### src/rtl/reg_writeback.sv
// Register-file write front end: merges ALU results with FIFO-buffered load results
// onto a single registered write port and exports a pending-load scoreboard.
module reg_writeback #(
  parameter int word_width     = 32,
  parameter int reg_addr_width = 5,
  parameter int lsu_depth      = 4,
  parameter int starve_limit   = 4
) (
  input  logic                               clk,
  input  logic                               reset,
  input  logic                               alu_valid,
  input  logic [reg_addr_width-1:0]          alu_rd,
  input  logic [word_width-1:0]              alu_data,
  output logic                               alu_stall,
  input  logic                               lsu_valid,
  output logic                               lsu_ready,
  input  logic [reg_addr_width-1:0]          lsu_rd,
  input  logic [word_width-1:0]              lsu_data,
  output logic                               wren,
  output logic [reg_addr_width-1:0]          wr_addr,
  output logic [word_width-1:0]              wr_data,
  output logic [(2**reg_addr_width)-1:0]     pending,
  output logic [$clog2(lsu_depth):0]         lsu_count
);

  localparam int PTR_W = $clog2(lsu_depth);
  localparam int CNT_W = PTR_W + 1;
  localparam int STV_W = $clog2(starve_limit + 1);
  localparam logic [CNT_W-1:0] FULL = CNT_W'(lsu_depth);

  logic [reg_addr_width-1:0] fifo_rd_q   [lsu_depth];
  logic [word_width-1:0]     fifo_data_q [lsu_depth];

  logic [PTR_W-1:0]          rd_ptr_q, rd_ptr_d;
  logic [PTR_W-1:0]          wr_ptr_q, wr_ptr_d;
  logic [CNT_W-1:0]          count_q, count_d;
  logic [STV_W-1:0]          starve_q, starve_d;
  logic                      alu_stall_q, alu_stall_d;
  logic                      wren_q, wren_d;
  logic [reg_addr_width-1:0] wr_addr_q, wr_addr_d;
  logic [word_width-1:0]     wr_data_q, wr_data_d;

  logic                      nonempty, can_accept, alu_eff;
  logic                      take_head, take_alu, enq;
  logic [lsu_depth-1:0]      entry_valid;

  // An entry is live when its distance from the read pointer is below the occupancy.
  generate
    for (genvar gi = 0; gi < lsu_depth; gi++) begin : g_valid
      logic [PTR_W-1:0] off;
      assign off             = PTR_W'(gi) - rd_ptr_q;
      assign entry_valid[gi] = {1'b0, off} < count_q;
    end
  endgenerate

  always_comb begin
    pending = '0;
    for (int i = 0; i < lsu_depth; i++) begin
      if (entry_valid[i]) pending[fifo_rd_q[i]] = 1'b1;
    end
  end

  assign nonempty   = (count_q != '0);
  assign can_accept = (count_q != FULL);
  assign lsu_ready  = reset & can_accept;
  assign enq        = lsu_valid & can_accept & (lsu_rd != '0);
  assign alu_eff    = alu_valid & (alu_rd != '0) & ~alu_stall_q;
  // A stalled ALU can never be effective, so the head wins whenever the ALU does not.
  assign take_head  = nonempty & (alu_stall_q | ~alu_eff);
  assign take_alu   = alu_eff & ~take_head;

  always_comb begin
    rd_ptr_d  = rd_ptr_q;
    wr_ptr_d  = wr_ptr_q;
    count_d   = count_q;
    starve_d  = starve_q;
    wren_d    = 1'b0;
    wr_addr_d = wr_addr_q;
    wr_data_d = wr_data_q;

    if (take_head) rd_ptr_d = rd_ptr_q + PTR_W'(1);
    if (enq)       wr_ptr_d = wr_ptr_q + PTR_W'(1);

    unique case ({enq, take_head})
      2'b10:   count_d = count_q + CNT_W'(1);
      2'b01:   count_d = count_q - CNT_W'(1);
      default: count_d = count_q;
    endcase

    if (take_head || !nonempty) starve_d = '0;
    else if (take_alu)          starve_d = starve_q + STV_W'(1);

    if (take_head) begin
      wren_d    = 1'b1;
      wr_addr_d = fifo_rd_q[rd_ptr_q];
      wr_data_d = fifo_data_q[rd_ptr_q];
    end else if (take_alu) begin
      wren_d    = 1'b1;
      wr_addr_d = alu_rd;
      wr_data_d = alu_data;
    end
  end

  // Looking at the next counter value makes the stall cover exactly starve_limit ALU wins.
  assign alu_stall_d = (starve_d == STV_W'(starve_limit));

  always_ff @(posedge clk or negedge reset) begin
    if (!reset) begin
      rd_ptr_q    <= '0;
      wr_ptr_q    <= '0;
      count_q     <= '0;
      starve_q    <= '0;
      alu_stall_q <= 1'b0;
      wren_q      <= 1'b0;
      wr_addr_q   <= '0;
      wr_data_q   <= '0;
    end else begin
      rd_ptr_q    <= rd_ptr_d;
      wr_ptr_q    <= wr_ptr_d;
      count_q     <= count_d;
      starve_q    <= starve_d;
      alu_stall_q <= alu_stall_d;
      wren_q      <= wren_d;
      wr_addr_q   <= wr_addr_d;
      wr_data_q   <= wr_data_d;
    end
  end

  always_ff @(posedge clk) begin
    if (enq) begin
      fifo_rd_q[wr_ptr_q]   <= lsu_rd;
      fifo_data_q[wr_ptr_q] <= lsu_data;
    end
  end

  assign alu_stall = alu_stall_q;
  assign wren      = wren_q;
  assign wr_addr   = wr_addr_q;
  assign wr_data   = wr_data_q;
  assign lsu_count = count_q;

endmodule

### config.mk
export PLATFORM = asap7
export DESIGN_NAME = reg_writeback
export DESIGN_NICKNAME = d
export VERILOG_FILES = /design/src/rtl/reg_writeback.sv
export SDC_FILE = /design/constraint.sdc
export NUM_CORES = 1
export LEC_CHECK = 0
export BUFFER_PORTS_ARGS = -buffer_cell BUFx4_ASAP7_75t_R
export CAP_MARGIN = 40
export CORE_MARGIN = 0.75
export CORE_UTILIZATION = 60
export CORNER = BC
export CTS_BUF_LIST = BUFx16f_ASAP7_75t_R
export CTS_CLUSTER_DIAMETER = 10
export DETAILED_ROUTE_END_ITERATION = 8
export PLACE_DENSITY = 0.84
export SYNTH_ARGS = -nofsm -noshare
export SYNTH_HDL_FRONTEND = slang
export SYNTH_SLANG_ARGS = --single-unit
### constraint.sdc
# times in ps, capacitances in fF
create_clock -name clk -period 660 [get_ports clk]
set_input_delay 132 -clock clk [delete_from_list [all_inputs] [get_ports clk]]
set_output_delay 132 -clock clk [all_outputs]
set_load 5 [all_outputs]
**After elaboration in Yosys (flattened, before gate mapping)**

Memory sizes are Yosys's and may differ from the RTL's.
Index checks and enable logic that the tools add are counted.

- Register bits: 49
- Memory bits (writable): 148
- Input port bits: 78
- Output and inout bits: 75
- Word-level logic and storage cells: 83
- Memories: 2

- Add/sub/neg operators: 9
- $lt $le $gt $ge: 12
- Eq/ne operators: 4
- Multiplexer cells: 23
- Bitwise logic cells: 14
- Reductions and logical operators: 11

Memory list:

| memory | depth | width | read ports | clocked after Yosys merged registers in | wr ports | RTL line | RTL |
|---|---|---|---|---|---|---|---|
| fifo_data_q | 4 | 32 | 1 | 0 | 1 | 32 | `logic [word_width-1:0] fifo_data_q [lsu_depth];` |
| fifo_rd_q | 4 | 5 | 5 | 0 | 1 | 31 | `logic [reg_addr_width-1:0] fifo_rd_q [lsu_depth];` |

Operator list:

| kind | count |
|---|---|
| 32-bit 2-to-1 mux | 6 |
| 32-bit OR | 3 |
| 5-bit by 6-bit less-than comparator with 1-bit output (second input constant) | 4 |
| 1-bit demux with 5-bit select | 4 |
| 5-bit by 1-bit greater-or-equal comparator with 1-bit output (second input constant) | 4 |
| 2-bit by 3-bit less-than comparator with 1-bit output | 4 |
| 5-bit 2-to-1 mux | 2 |
| 5-bit nonzero test | 2 |
| 1-bit 2-to-1 mux | 8 |
| 1-bit bitwise AND | 7 |
| 3-bit by 1-bit adder with 3-bit output (second input constant) | 2 |
| 3-bit 2-to-1 mux | 2 |
| 3-bit one-hot mux with 2 select lines | 1 |
| 2-bit by 1-bit adder with 2-bit output (second input constant) | 2 |
| 1-bit logical AND | 4 |
| 2-bit nonzero test | 2 |
| 1-bit by 2-bit subtractor with 2-bit output (first input constant) | 2 |
| 2-bit subtractor (first input constant) | 2 |
| 3-bit equality test (second input constant) | 1 |
| 3-bit != test (second input constant) | 1 |
| 1-bit inverter | 3 |
| 3-bit nonzero test | 1 |
| 3-bit by 1-bit subtractor with 3-bit output (second input constant) | 1 |
| 2-bit by 1-bit equality test with 1-bit output (second input constant) | 1 |
| other kinds (4) | 4 |

**Longest topological paths before layout**

Gate-level depths: netlist of the first run.

- Depth after elaboration: 11
- Depth in mapped cells: 8
- Depth with buffers taken out: 5

**Worst setup path before layout of the first run**

Ideal clock, no wire load.

- Kind: register to output
- Start point: reg rd_ptr_q[1]
- End point: out pending[14]
- Arrival time: 199.5 ps
- Data required time: 528.0 ps
- Setup slack: 328.5 ps
- Stages on the path, launching flop included: 8
- Path buffers: 2
- Cell sequence: DFFASRHQNx1 > INVx1 > BUFx2 > AND3x1 > OR3x2 > BUFx3 > AND4x1 > OR3x1

- Word-level cells in the longest chain between the ends: 9
- Elaborated cells on any way between the ends: 15
- Classes of those cells: add/sub (4); order compare (4); mux (4); bitwise (3)

RTL lines:

| element | RTL line | RTL |
|---|---|---|
| from (decl) | 34 | `logic [PTR_W-1:0] rd_ptr_q, rd_ptr_d;` |
| from (signal assigned) | 118 | `rd_ptr_q <= rd_ptr_d;` |
| 1-bit by 2-bit subtractor with 2-bit output | 51 | `assign off = PTR_W'(gi) - rd_ptr_q;` |
| 2-bit by 3-bit less-than comparator with 1-bit output | 52 | `assign entry_valid[gi] = {1'b0, off} < count_q;` |
| 32-bit 2-to-1 mux | 59 | `if (entry_valid[i]) pending[fifo_rd_q[i]] = 1'b1;` |
| 32-bit OR (no line) | -- |  |
| 32-bit 2-to-1 mux | 59 |  |
| 32-bit OR (no line) | -- |  |
| 32-bit 2-to-1 mux | 59 |  |
| 32-bit OR (no line) | -- |  |
| 32-bit 2-to-1 mux (*) | 59 |  |
| to (decl) | 22 | `output logic [(2**reg_addr_width)-1:0] pending,` |

Every way passes the cells marked *; elsewhere a longest branch is shown, timed or not.

**Worst setup path after layout of the first run**

- Start point: reg rd_ptr_q[1]
- End point: out pending[23]

The elaborated chain is that of the path after synthesis.

==> results of run 1 <==
==> area by class of cell <==
type | count | area share
Multi-Input combinational cell | 753 | 0.425
Sequential cell | 197 | 0.354
Timing Repair Buffer | 170 | 0.110
Clock buffer | 18 | 0.0331
Inverter | 130 | 0.0330
Tap cell | 116 | 0.0194
Clock inverter | 14 | 0.0126
Tie cell | 49 | 0.0123
==> routing by layer <==
metal / track usage / routed length [µm] / vias up
M7: 0 / 0 / -
M6: 0 / 4 / 0
M5: 0.0382 / 130 / 4
M4: 0.0392 / 502 / 179
M3: 0.278 / 1670 / 1144
M2: 0.321 / 1160 / 6320
M1: - / - / 4423
==> cell families after synthesis <==
kind of cell / after synthesis / share of synthesized area
flops: 197 / 0.413
compound gates: 361 / 0.251
simple gates: 384 / 0.235
other cells: 1 / 0.000292
buf+inv: 231 / 0.0922
xor+xnor: 8 / 0.00867
==> power breakdown <==
group	total, µW	internal, µW	leakage (µW)	switching [µW]
logic	1660	802	0.0700	854
clock network	470	265	0.00699	206
registers	1010	845	0.0288	161
total	3130	1910	0.106	1220
==> worst register-to-register path, stage by stage (launching register included) <==
cell and delay (ps):
DFFASRHQNx1 74, AND2x2 35, AOI221x1 13, BUFx3 33, BUFx16f 29, AND3x2 86
BUFx16f 37, NOR2x1 30, AO21x1 17
==> worst min path at each step <==
stage | startpoint | cells after the start | slack [ps] | endpoint
6_report | starve_q[2] | 1 | 45 | alu_stall
5_1_grt | fifo_data_q[3][14] | 2 | 46 | fifo_data_q[3][14]
4_1_cts | starve_q[2] | 1 | 45 | alu_stall
3_5_place_dp | fifo_data_q[3][19] | 2 | 44 | fifo_data_q[3][19]
3_3_place_gp | starve_q[2] | 1 | 43 | alu_stall
2_1_floorplan | starve_q[2] | 1 | 43 | alu_stall
==> per-stage QoR <==
step / utilization / worst slack (ps)
2_1_floorplan: - / 328
3_3_place_gp: 0.661 / 226
3_5_place_dp: 0.673 / 254
4_1_cts: 0.705 / 204
5_1_grt: 0.706 / 189
6_report: 0.706 / 204
==> state kept, by name, indices dropped and copies added, names as in the netlist <==
| register | flops |
|---|---|
| rd_ptr_q | 2 |
| lsu_count | 3 |
| wr_data | 32 |
| fifo_data_q | 128 |
| wr_addr | 5 |
| fifo_rd_q | 20 |
| wren | 1 |
| starve_q | 3 |
| alu_stall | 1 |
| wr_ptr_q | 2 |
==> cells in the mapped netlist (4+ instances only) <==
cell           n  share of area
AND2x2        35          0.020
AND3x1        41          0.024
AND4x1        93          0.063
AO21x1       182           0.11
AO221x1       21          0.020
AO32x1        33          0.026
BUFx2         71          0.035
BUFx3         24          0.014
DFFASRHQNx1   49           0.12
DFFHQNx1     148           0.29
INVx1        129          0.038
NAND2x1       83          0.049
NOR2x1        70          0.041
OA211x2      109          0.085
OA21x2         8         0.0055
OR3x1         54          0.032
OR4x1          4         0.0027
XNOR2x2        5         0.0054
==> cells in the final DEF (no fill, tap or decap), drive strengths merged, types with 55 or more instances in the layout <==
| cell | instances |
|---|---|
| BUF | 188 |
| NAND2 | 83 |
| AND4 | 93 |
| OA211 | 109 |
| DFFHQN | 148 |
| INV | 140 |
| NOR2 | 70 |
| OR3 | 55 |
| AO21 | 182 |
==> impl_metrics.yaml, run 1 <==
status:
  status: "finished, final reports clean"
clocking:
  htree_levels: 4
  clock_path_buffers: 2
  cts_root_buf: "BUFx16f"
  cts_tree: "built"
  clk_pin_slew_ps: 12
  cts_buffers: 17
  cts_sinks: 197
  cts-resized-gates: 0
  hold_buffers: 0
  postCtsSetupBuffers: 0
  worstSkewPairLatency_ps: 48
placed_design:
  place_inst: 1414
  port_buffers: 152
  dpl_cell_area_um2: 166
  dp_hpwl_mm: 2.31
  gp_congestion: 0.640
power:
  p_leak_uw: 0.106
  power.density_nw_per_um2: 18000
  power_uw: 3130
  peakVddDrop_mv: 7.99
critical_path:
  crit_fanout: 42
  critPathArrivalTime_ps: 324
  cp.depth: 8
  start_kind: "flip-flop"
  worstSetupPathType: "flip-flop to output pin"
  critPathMaxStageDelay_ps: 39
  r2r_cells: 8
  cp-startpoint: "rd_ptr_q[1]"
  crit_top_cell: "BUFx3"
  critPathTopFamily: "buffers and inverters"
  crit_path_cell_trace: "BUFx3 > INVx1 > BUFx3 > AND3x1 > OR3x2 > AND4x1 > AO221x1 > BUFx4"
  r2r_end: "fifo_data_q[2][20]"
  rrSetupSlack_ps: 301
  cp-endpoint: "pending[23]"
  r2r-start: "lsu_count[0]"
  cpMaxStageDelayCell: "DFFASRHQNx1"
  critPathBufInv: 4
  crit_path_end_kind: "output pin"
  required_ps: 528
layout:
  multiInputGateArea_um2: 74.1
  stdcell_area_um2: 174
  fin_cells: 1447
  area_growth_pct: 16.5
  drive_above_1_share: 0.277
  diodes: 0
  regArea_um2: 61.7
  final_net_count: 1396
  final.fill_count: 1251
die:
  fp.dieH_um: 17.3
  die_width_um: 17.3
  rows: 58
  core_um2: 247
  ios: 153
  die-area_um2: 299
  start_util: 0.606
routing:
  drc: 0
  drt_iter0_drc: 440
  vias: 12070
  post_drt_wl_per_cell_um: 2.40
  ant_nets: 0
  totalWireLength_mm: 3.47
  first_pass_iters: 4
  drt-vias-per-instance: 8.34
yosys:
  netlist_area_um2: 150
  ys.flop_type: "DFFHQNx1"
  synth-seq-cells: 197
  async_flop_share: 0.249
  avgSynthCellArea_um2: 0.127
  synth-seq-area-share: 0.413
  netlist_instances: 1182
  yosys_warnings: 1
  ys_types: 34
global_routing:
  grt_start_max_net_pins: 51
  grt_pass1_vias: 10633
  grt-ovfl-total: 0
  grt_use_total: 0.138
  grt_pass1_wl_mm: 5.40
timing:
  slew_violations: 0
  relSlewSlack: 0.539
  fin_tns_setup_ps: 0
  fin_worst_skew_ps: 6.47
  final_hold_viol_count: 0
  whs_ps: 44.7
  period_needed_ps: 456
  fin_crit_sh: 0.690
  fmax_mhz: 2200
  rsz0062_at_grt: "no"
  worstMarginPinSlew_ps: 148
  finalSetupViolCount: 0
min_path:
  hp-class: "flip-flop to flip-flop"
run:
  cap_viol_max_count: 0
(Power assumes the default switching activity.)
==> run 2, diff against run 1 <==
CORE_UTILIZATION = 59   (was 60)
PLACE_DENSITY = 0.83   (was 0.84)
clock period = 430 ps   (was 660 ps; I/O delays follow)
==> run 2 against run 1 <==
  * Register-to-register slack worse by 180 ps
  * Core utilization is 0.91 points lower
  * Largest cell class unchanged
  * Setup slack worse by 180 ps
  * Sequential power is 54% higher
  * Combinational power is 49% higher
  * First-iteration DRC count is 19% higher
  * Non-clock buffer count is 1 higher
  * Highest routed layer unchanged
==> impl_metrics.yaml, run 2 (synthesis results as in run 1) <==
clocking:
  htree_levels: 4
  postCtsSetupBuffers: 0
  cts_tree: "built"
  worstSkewPairLatency_ps: 49
  cts_root_buf: "BUFx16f"
  clock_path_buffers: 2
  cts_buffers: 17
  cts_sinks: 197
  clk_pin_slew_ps: 12
  hold_buffers: 0
  cts-resized-gates: 0
routing:
  drt_iter0_drc: 523
  first_pass_iters: 4
  vias: 12037
  ant_nets: 0
  drt-vias-per-instance: 8.31
  totalWireLength_mm: 3.48
  post_drt_wl_per_cell_um: 2.41
  drc: 0
placed_design:
  port_buffers: 152
  gp_congestion: 0.606
  dp_hpwl_mm: 2.27
die:
  die-area_um2: 304
  rows: 58
  fp.dieH_um: 17.4
  core_um2: 249
  die_width_um: 17.4
  ios: 153
  start_util: 0.602
layout:
  diodes: 0
  drive_above_1_share: 0.278
  area_growth_pct: 15.8
  largest_reg_flops: 128
  largest-register: "fifo_data_q"
  final_net_count: 1397
  final_util: 0.697
  final_cell_mix: "AO21x1, BUFx4, DFFHQNx1"
  mostFrequentLayoutCell: "AO21x1"
timing:
  worstMarginPinSlew_ps: 155
  period_needed_ps: 407
  fin_worst_skew_ps: 5.15
  fin_crit_sh: 0.947
  final_hold_viol_count: 0
  finalSetupViolCount: 0
  fmax_mhz: 2450
  whs_ps: 42.6
  rsz0062_at_grt: "no"
  fin_tns_setup_ps: 0
  slew_violations: 0
  relSlewSlack: 0.515
power:
  seq_power_share: 0.327
  pwr-share-clk: 0.155
  power.density_nw_per_um2: 27600
  switching_share: 0.391
  power_switching_uw: 1870
  peakVddDrop_mv: 9.14
  p_leak_uw: 0.104
  internal-power_uw: 2910
  p_comb_frac: 0.518
critical_path:
  required_ps: 344
  start_kind: "flip-flop"
  crit_path_end_kind: "output pin"
  critPathArrivalTime_ps: 321
  crit_fanout: 32
  worstSetupPathType: "flip-flop to output pin"
global_routing:
  grt_start_max_net_pins: 65
  grt-ovfl-total: 0
  grt_use_total: 0.138
  grt_pass1_wl_mm: 5.42
  grt_pass1_vias: 10795
run:
  cap_viol_max_count: 0
min_path:
  hp-class: "flip-flop to flip-flop"
status:
  status: "finished, final reports clean"
[run 2: final timing paths]
path,startpoint,end,slack [ps],cells after the start
worst max-delay path,rd_ptr_q[1],pending[7],23,6
worst min-delay path,starve_q[2],alu_stall,43,1
worst max register to register,wr_ptr_q[1],fifo_data_q[1][22],124,5
worst min register to register,starve_q[2],alu_stall,43,1
max in group asynchronous,reset,lsu_count[0],323,2
min in group asynchronous,reset,wr_data[10],74,2
[run 2: power by group through the flow]
stage	clock network, µW	registers, µW	logic (µW)
2_1_floorplan	0	1510	2120
3_3_place_gp	0	1570	2420
3_5_place_dp	0	1580	2440
4_1_cts	740	1560	2450
5_1_grt	762	1580	2560
6_report	738	1560	2470
[run 2: routing by layer]
layer / GRT usage / wire [µm]
M2: 0.330 / 1200
M3: 0.273 / 1660
M5: 0.0337 / 131
M7: 0 / 0
M6: 0 / 2
M4: 0.0384 / 488
[run 2: stage by stage]
| stage | cells | total power, µW | instance area, µm² | setup slack [ps] |
|---|---|---|---|---|
| after floorplan | 1230 | 3620 | 152 | 144 |
| after global placement | 1414 | 3990 | 164 | 90.3 |
| after detailed placement | 1416 | 4020 | 165 | 87.3 |
| after CTS | 1448 | 4750 | 173 | 28.2 |
| after global routing | 1448 | 4900 | 173 | 19.2 |
| final | 1448 | 4770 | 173 | 22.6 |
[run 2: final cells by class]
class	count	area (µm²)
flip-flops and latches	197	61.7
clock inverters	14	2.58
inverters	130	5.74
repair buffers	171	17.8
multi-input cells	753	74.1
tie cells	49	2.14
well taps	116	3.38
fillers	1283	75.4
clock buffers	18	5.77
[run 2: worst max-delay path: stages, from the launching register on]
cell	delay [ps]
DFFASRHQNx1	78
INVx1	25
AO21x1	23
NAND2x1	61
AO32x1	35
AO221x1	16
BUFx4	22
==> run 3, diff against run 2 <==
ABC_AREA = 1   (was default)
BUFFER_PORTS_ARGS = default   (was -buffer_cell BUFx4_ASAP7_75t_R)
CORE_UTILIZATION = 60   (was 59)
DONT_BUFFER_PORTS = 1   (was default)
PLACE_DENSITY = 0.78   (was 0.83)
TNS_END_PERCENT = 10   (was default)
==> run 3 against run 2 <==
  * Sequential power shrank 6%
  * Flip-flop and latch count unchanged
  * Final cell count rose by 3.0%
  * Synthesized area is 12% higher
  * Sequential share of layout area is 0.67 points lower
==> impl_metrics.yaml, run 3 <==
critical_path:
  critPathArrivalTime_ps: 308
  crit_path_end_kind: "output pin"
  critPathMaxStageDelay_ps: 66
  crit_fanout: 21
  worstSetupPathType: "flip-flop to output pin"
  required_ps: 344
  rrSetupSlack_ps: 105
  start_kind: "flip-flop"
  cpMaxStageDelayCell: "DFFASRHQNx1"
  crit_top_cell: "NOR2x1"
  crit_path_cell_trace: "INVx1 > NOR2x1 > NOR2x1 > NOR2x1 > NAND2x1 > NOR2x1 > NOR2x1 > NAND2x1"
yosys:
  synth_comb_area_leader: "simple AND/OR/NAND/NOR gates"
  netlist_top_cells_count: "NAND2x1, INVx1, DFFHQNx1"
  yosysMostFrequentCell: "NAND2x1"
  netlist_area_um2: 167
  ys.flop_type: "DFFHQNx1"
  async_flop_share: 0.249
  synth-xor-area-share: 0.00479
  synth-seq-area-share: 0.369
  netlist_instances: 1343
  ys_types: 33
  synth-seq-cells: 197
  synthAdderAreaFrac: 0
  synth_top_area_share: 0.258
  synth_top_area_cell: "DFFHQNx1"
  synth-simple-area-share: 0.281
  synth_compound_area_frac: 0.248
  yosys_warnings: 1
  ys_top_cells_by_area: "DFFHQNx1, NAND2x1, DFFASRHQNx1"
  avgSynthCellArea_um2: 0.125
timing:
  fin_worst_skew_ps: 5.68
  relSlewSlack: 0.613
  final_hold_viol_count: 0
  setup_ws_ps: 35.5
  finalSetupViolCount: 0
  fmax_mhz: 2540
  period_needed_ps: 394
  worstMarginPinSlew_ps: 124
  fin_tns_setup_ps: 0
  rsz0062_at_grt: "no"
  slew_violations: 0
  fin_crit_sh: 0.917
layout:
  area_growth_pct: 5.36
  mostFrequentLayoutCell: "NAND2x1"
  largest_reg_flops: 128
  final_cell_mix: "NAND2x1, INVx1, DFFHQNx1"
  final_util: 0.642
  largest-register: "fifo_data_q"
  final.fill_count: 1487
  diodes: 0
  final_net_count: 1435
  drive_above_1_share: 0.121
power:
  internal-power_uw: 2430
  power_switching_uw: 2050
  p_leak_uw: 0.0963
  peakVddDrop_mv: 14.6
  power_uw: 4480
  p_comb_frac: 0.508
  pwr-share-clk: 0.164
  switching_share: 0.458
  seq_power_share: 0.328
  power.density_nw_per_um2: 25400
placed_design:
  dp_slack_ps: 89.9
  gp_congestion: 0.574
  dp_hpwl_mm: 2.34
  port_buffers: 0
clocking:
  clk_pin_slew_ps: 18
  cts_root_buf: "BUFx16f"
  htree_levels: 4
  postCtsSetupBuffers: 0
  cts_tree: "built"
  clock_path_buffers: 2
  cts_sinks: 197
  hold_buffers: 0
  cts-resized-gates: 0
  worstSkewPairLatency_ps: 50
  cts_buffers: 17
die:
  start_util: 0.609
  fp.dieH_um: 18.2
  die-area_um2: 332
  ios: 153
  core_um2: 275
  die_width_um: 18.2
  rows: 61
routing:
  post_drt_wl_per_cell_um: 2.27
  totalWireLength_mm: 3.38
  ant_nets: 0
  drc: 0
  drt-vias-per-instance: 7.43
  first_pass_iters: 4
  vias: 11081
  drt_iter0_drc: 173
global_routing:
  grt_use_total: 0.125
  grt_start_max_net_pins: 51
  grt_pass1_vias: 10014
  grt_pass1_wl_mm: 5.21
  grt-ovfl-total: 0
min_path:
  hp-class: "primary input to asynchronous set/reset pin"
run:
  cap_viol_max_count: 0
status:
  status: "finished, final reports clean"
[run 3: changes by cell type in the layout (fill, tap and decap cells not counted), sizes merged, moves of 53 or more]
cell,change
NAND2,+171
NOR2,+59
AO21,-109
OR3,-53
AND4,-93
INV,+78
OA211,-109
BUF,-152
OAI21,+109
[run 3: worst max-delay path: cells and delay by family (launching register included)]
family        cells  cell delay [ps]
buf+inv           1               30
simple gates      7              158
flops             1               66
[run 3: layout make-up]
| class | instances | area [µm²] | share of cell area |
|---|---|---|---|
| flip-flops and latches | 197 | 61.7 | 0.350 |
| clock inverters | 15 | 2.84 | 0.0161 |
| repair buffers | 20 | 2.10 | 0.0119 |
| multi-input cells | 865 | 89.5 | 0.507 |
| tie cells | 49 | 2.14 | 0.0121 |
| inverters | 207 | 9.16 | 0.0519 |
| clock buffers | 17 | 5.45 | 0.0309 |
| well taps | 122 | 3.56 | 0.0202 |
[run 3: power groups by stage]
stage	sequential (µW)	clock, µW	combinational [µW]
2_1_floorplan	1460	0	2140
3_3_place_gp	1490	0	2250
3_5_place_dp	1490	0	2270
4_1_cts	1470	735	2280
5_1_grt	1490	757	2380
6_report	1470	734	2280
[run 3: kinds of logic (layout without fill, tap and decap cells)]
family	Yosys count	count (layout)
XOR/XNOR	5	5
AO/OA/AOI/OAI	357	357
AND/OR/NAND/NOR	503	503
buffers and inverters	280	259
flip-flops	197	197
other	1	49
[run 3: through the flow]
step           cell area (µm²)  instances  hold slack (ps)
6_report                   176       1492             16.2
5_1_grt                    176       1492             12.6
4_1_cts                    176       1492             15.8
3_5_place_dp               168       1460             36.3
3_3_place_gp               168       1460             35.1
2_1_floorplan              170       1391             34.3
[run 3: final timing paths]
check                                    from                  to  cells past startpoint
max                               rd_ptr_q[0]         pending[28]                      8
min                                     reset         wr_data[23]                      0
max reg2reg                       rd_ptr_q[1]          wr_addr[0]                      7
min reg2reg                fifo_data_q[2][22]  fifo_data_q[2][22]                      1
max in group asynchronous               reset         wr_data[26]                      0
min in group clk                 alu_data[23]         wr_data[23]                      2
[run 3: layer usage]
metal | track usage | up-vias | wire length (µm)
M3 | 0.249 | 695 | 1590
M7 | 0 | - | 0
M6 | 0 | 0 | 0
M5 | 0.0303 | 0 | 124
M2 | 0.292 | 5999 | 1250
M4 | 0.0425 | 104 | 420
M1 | - | 4283 | -
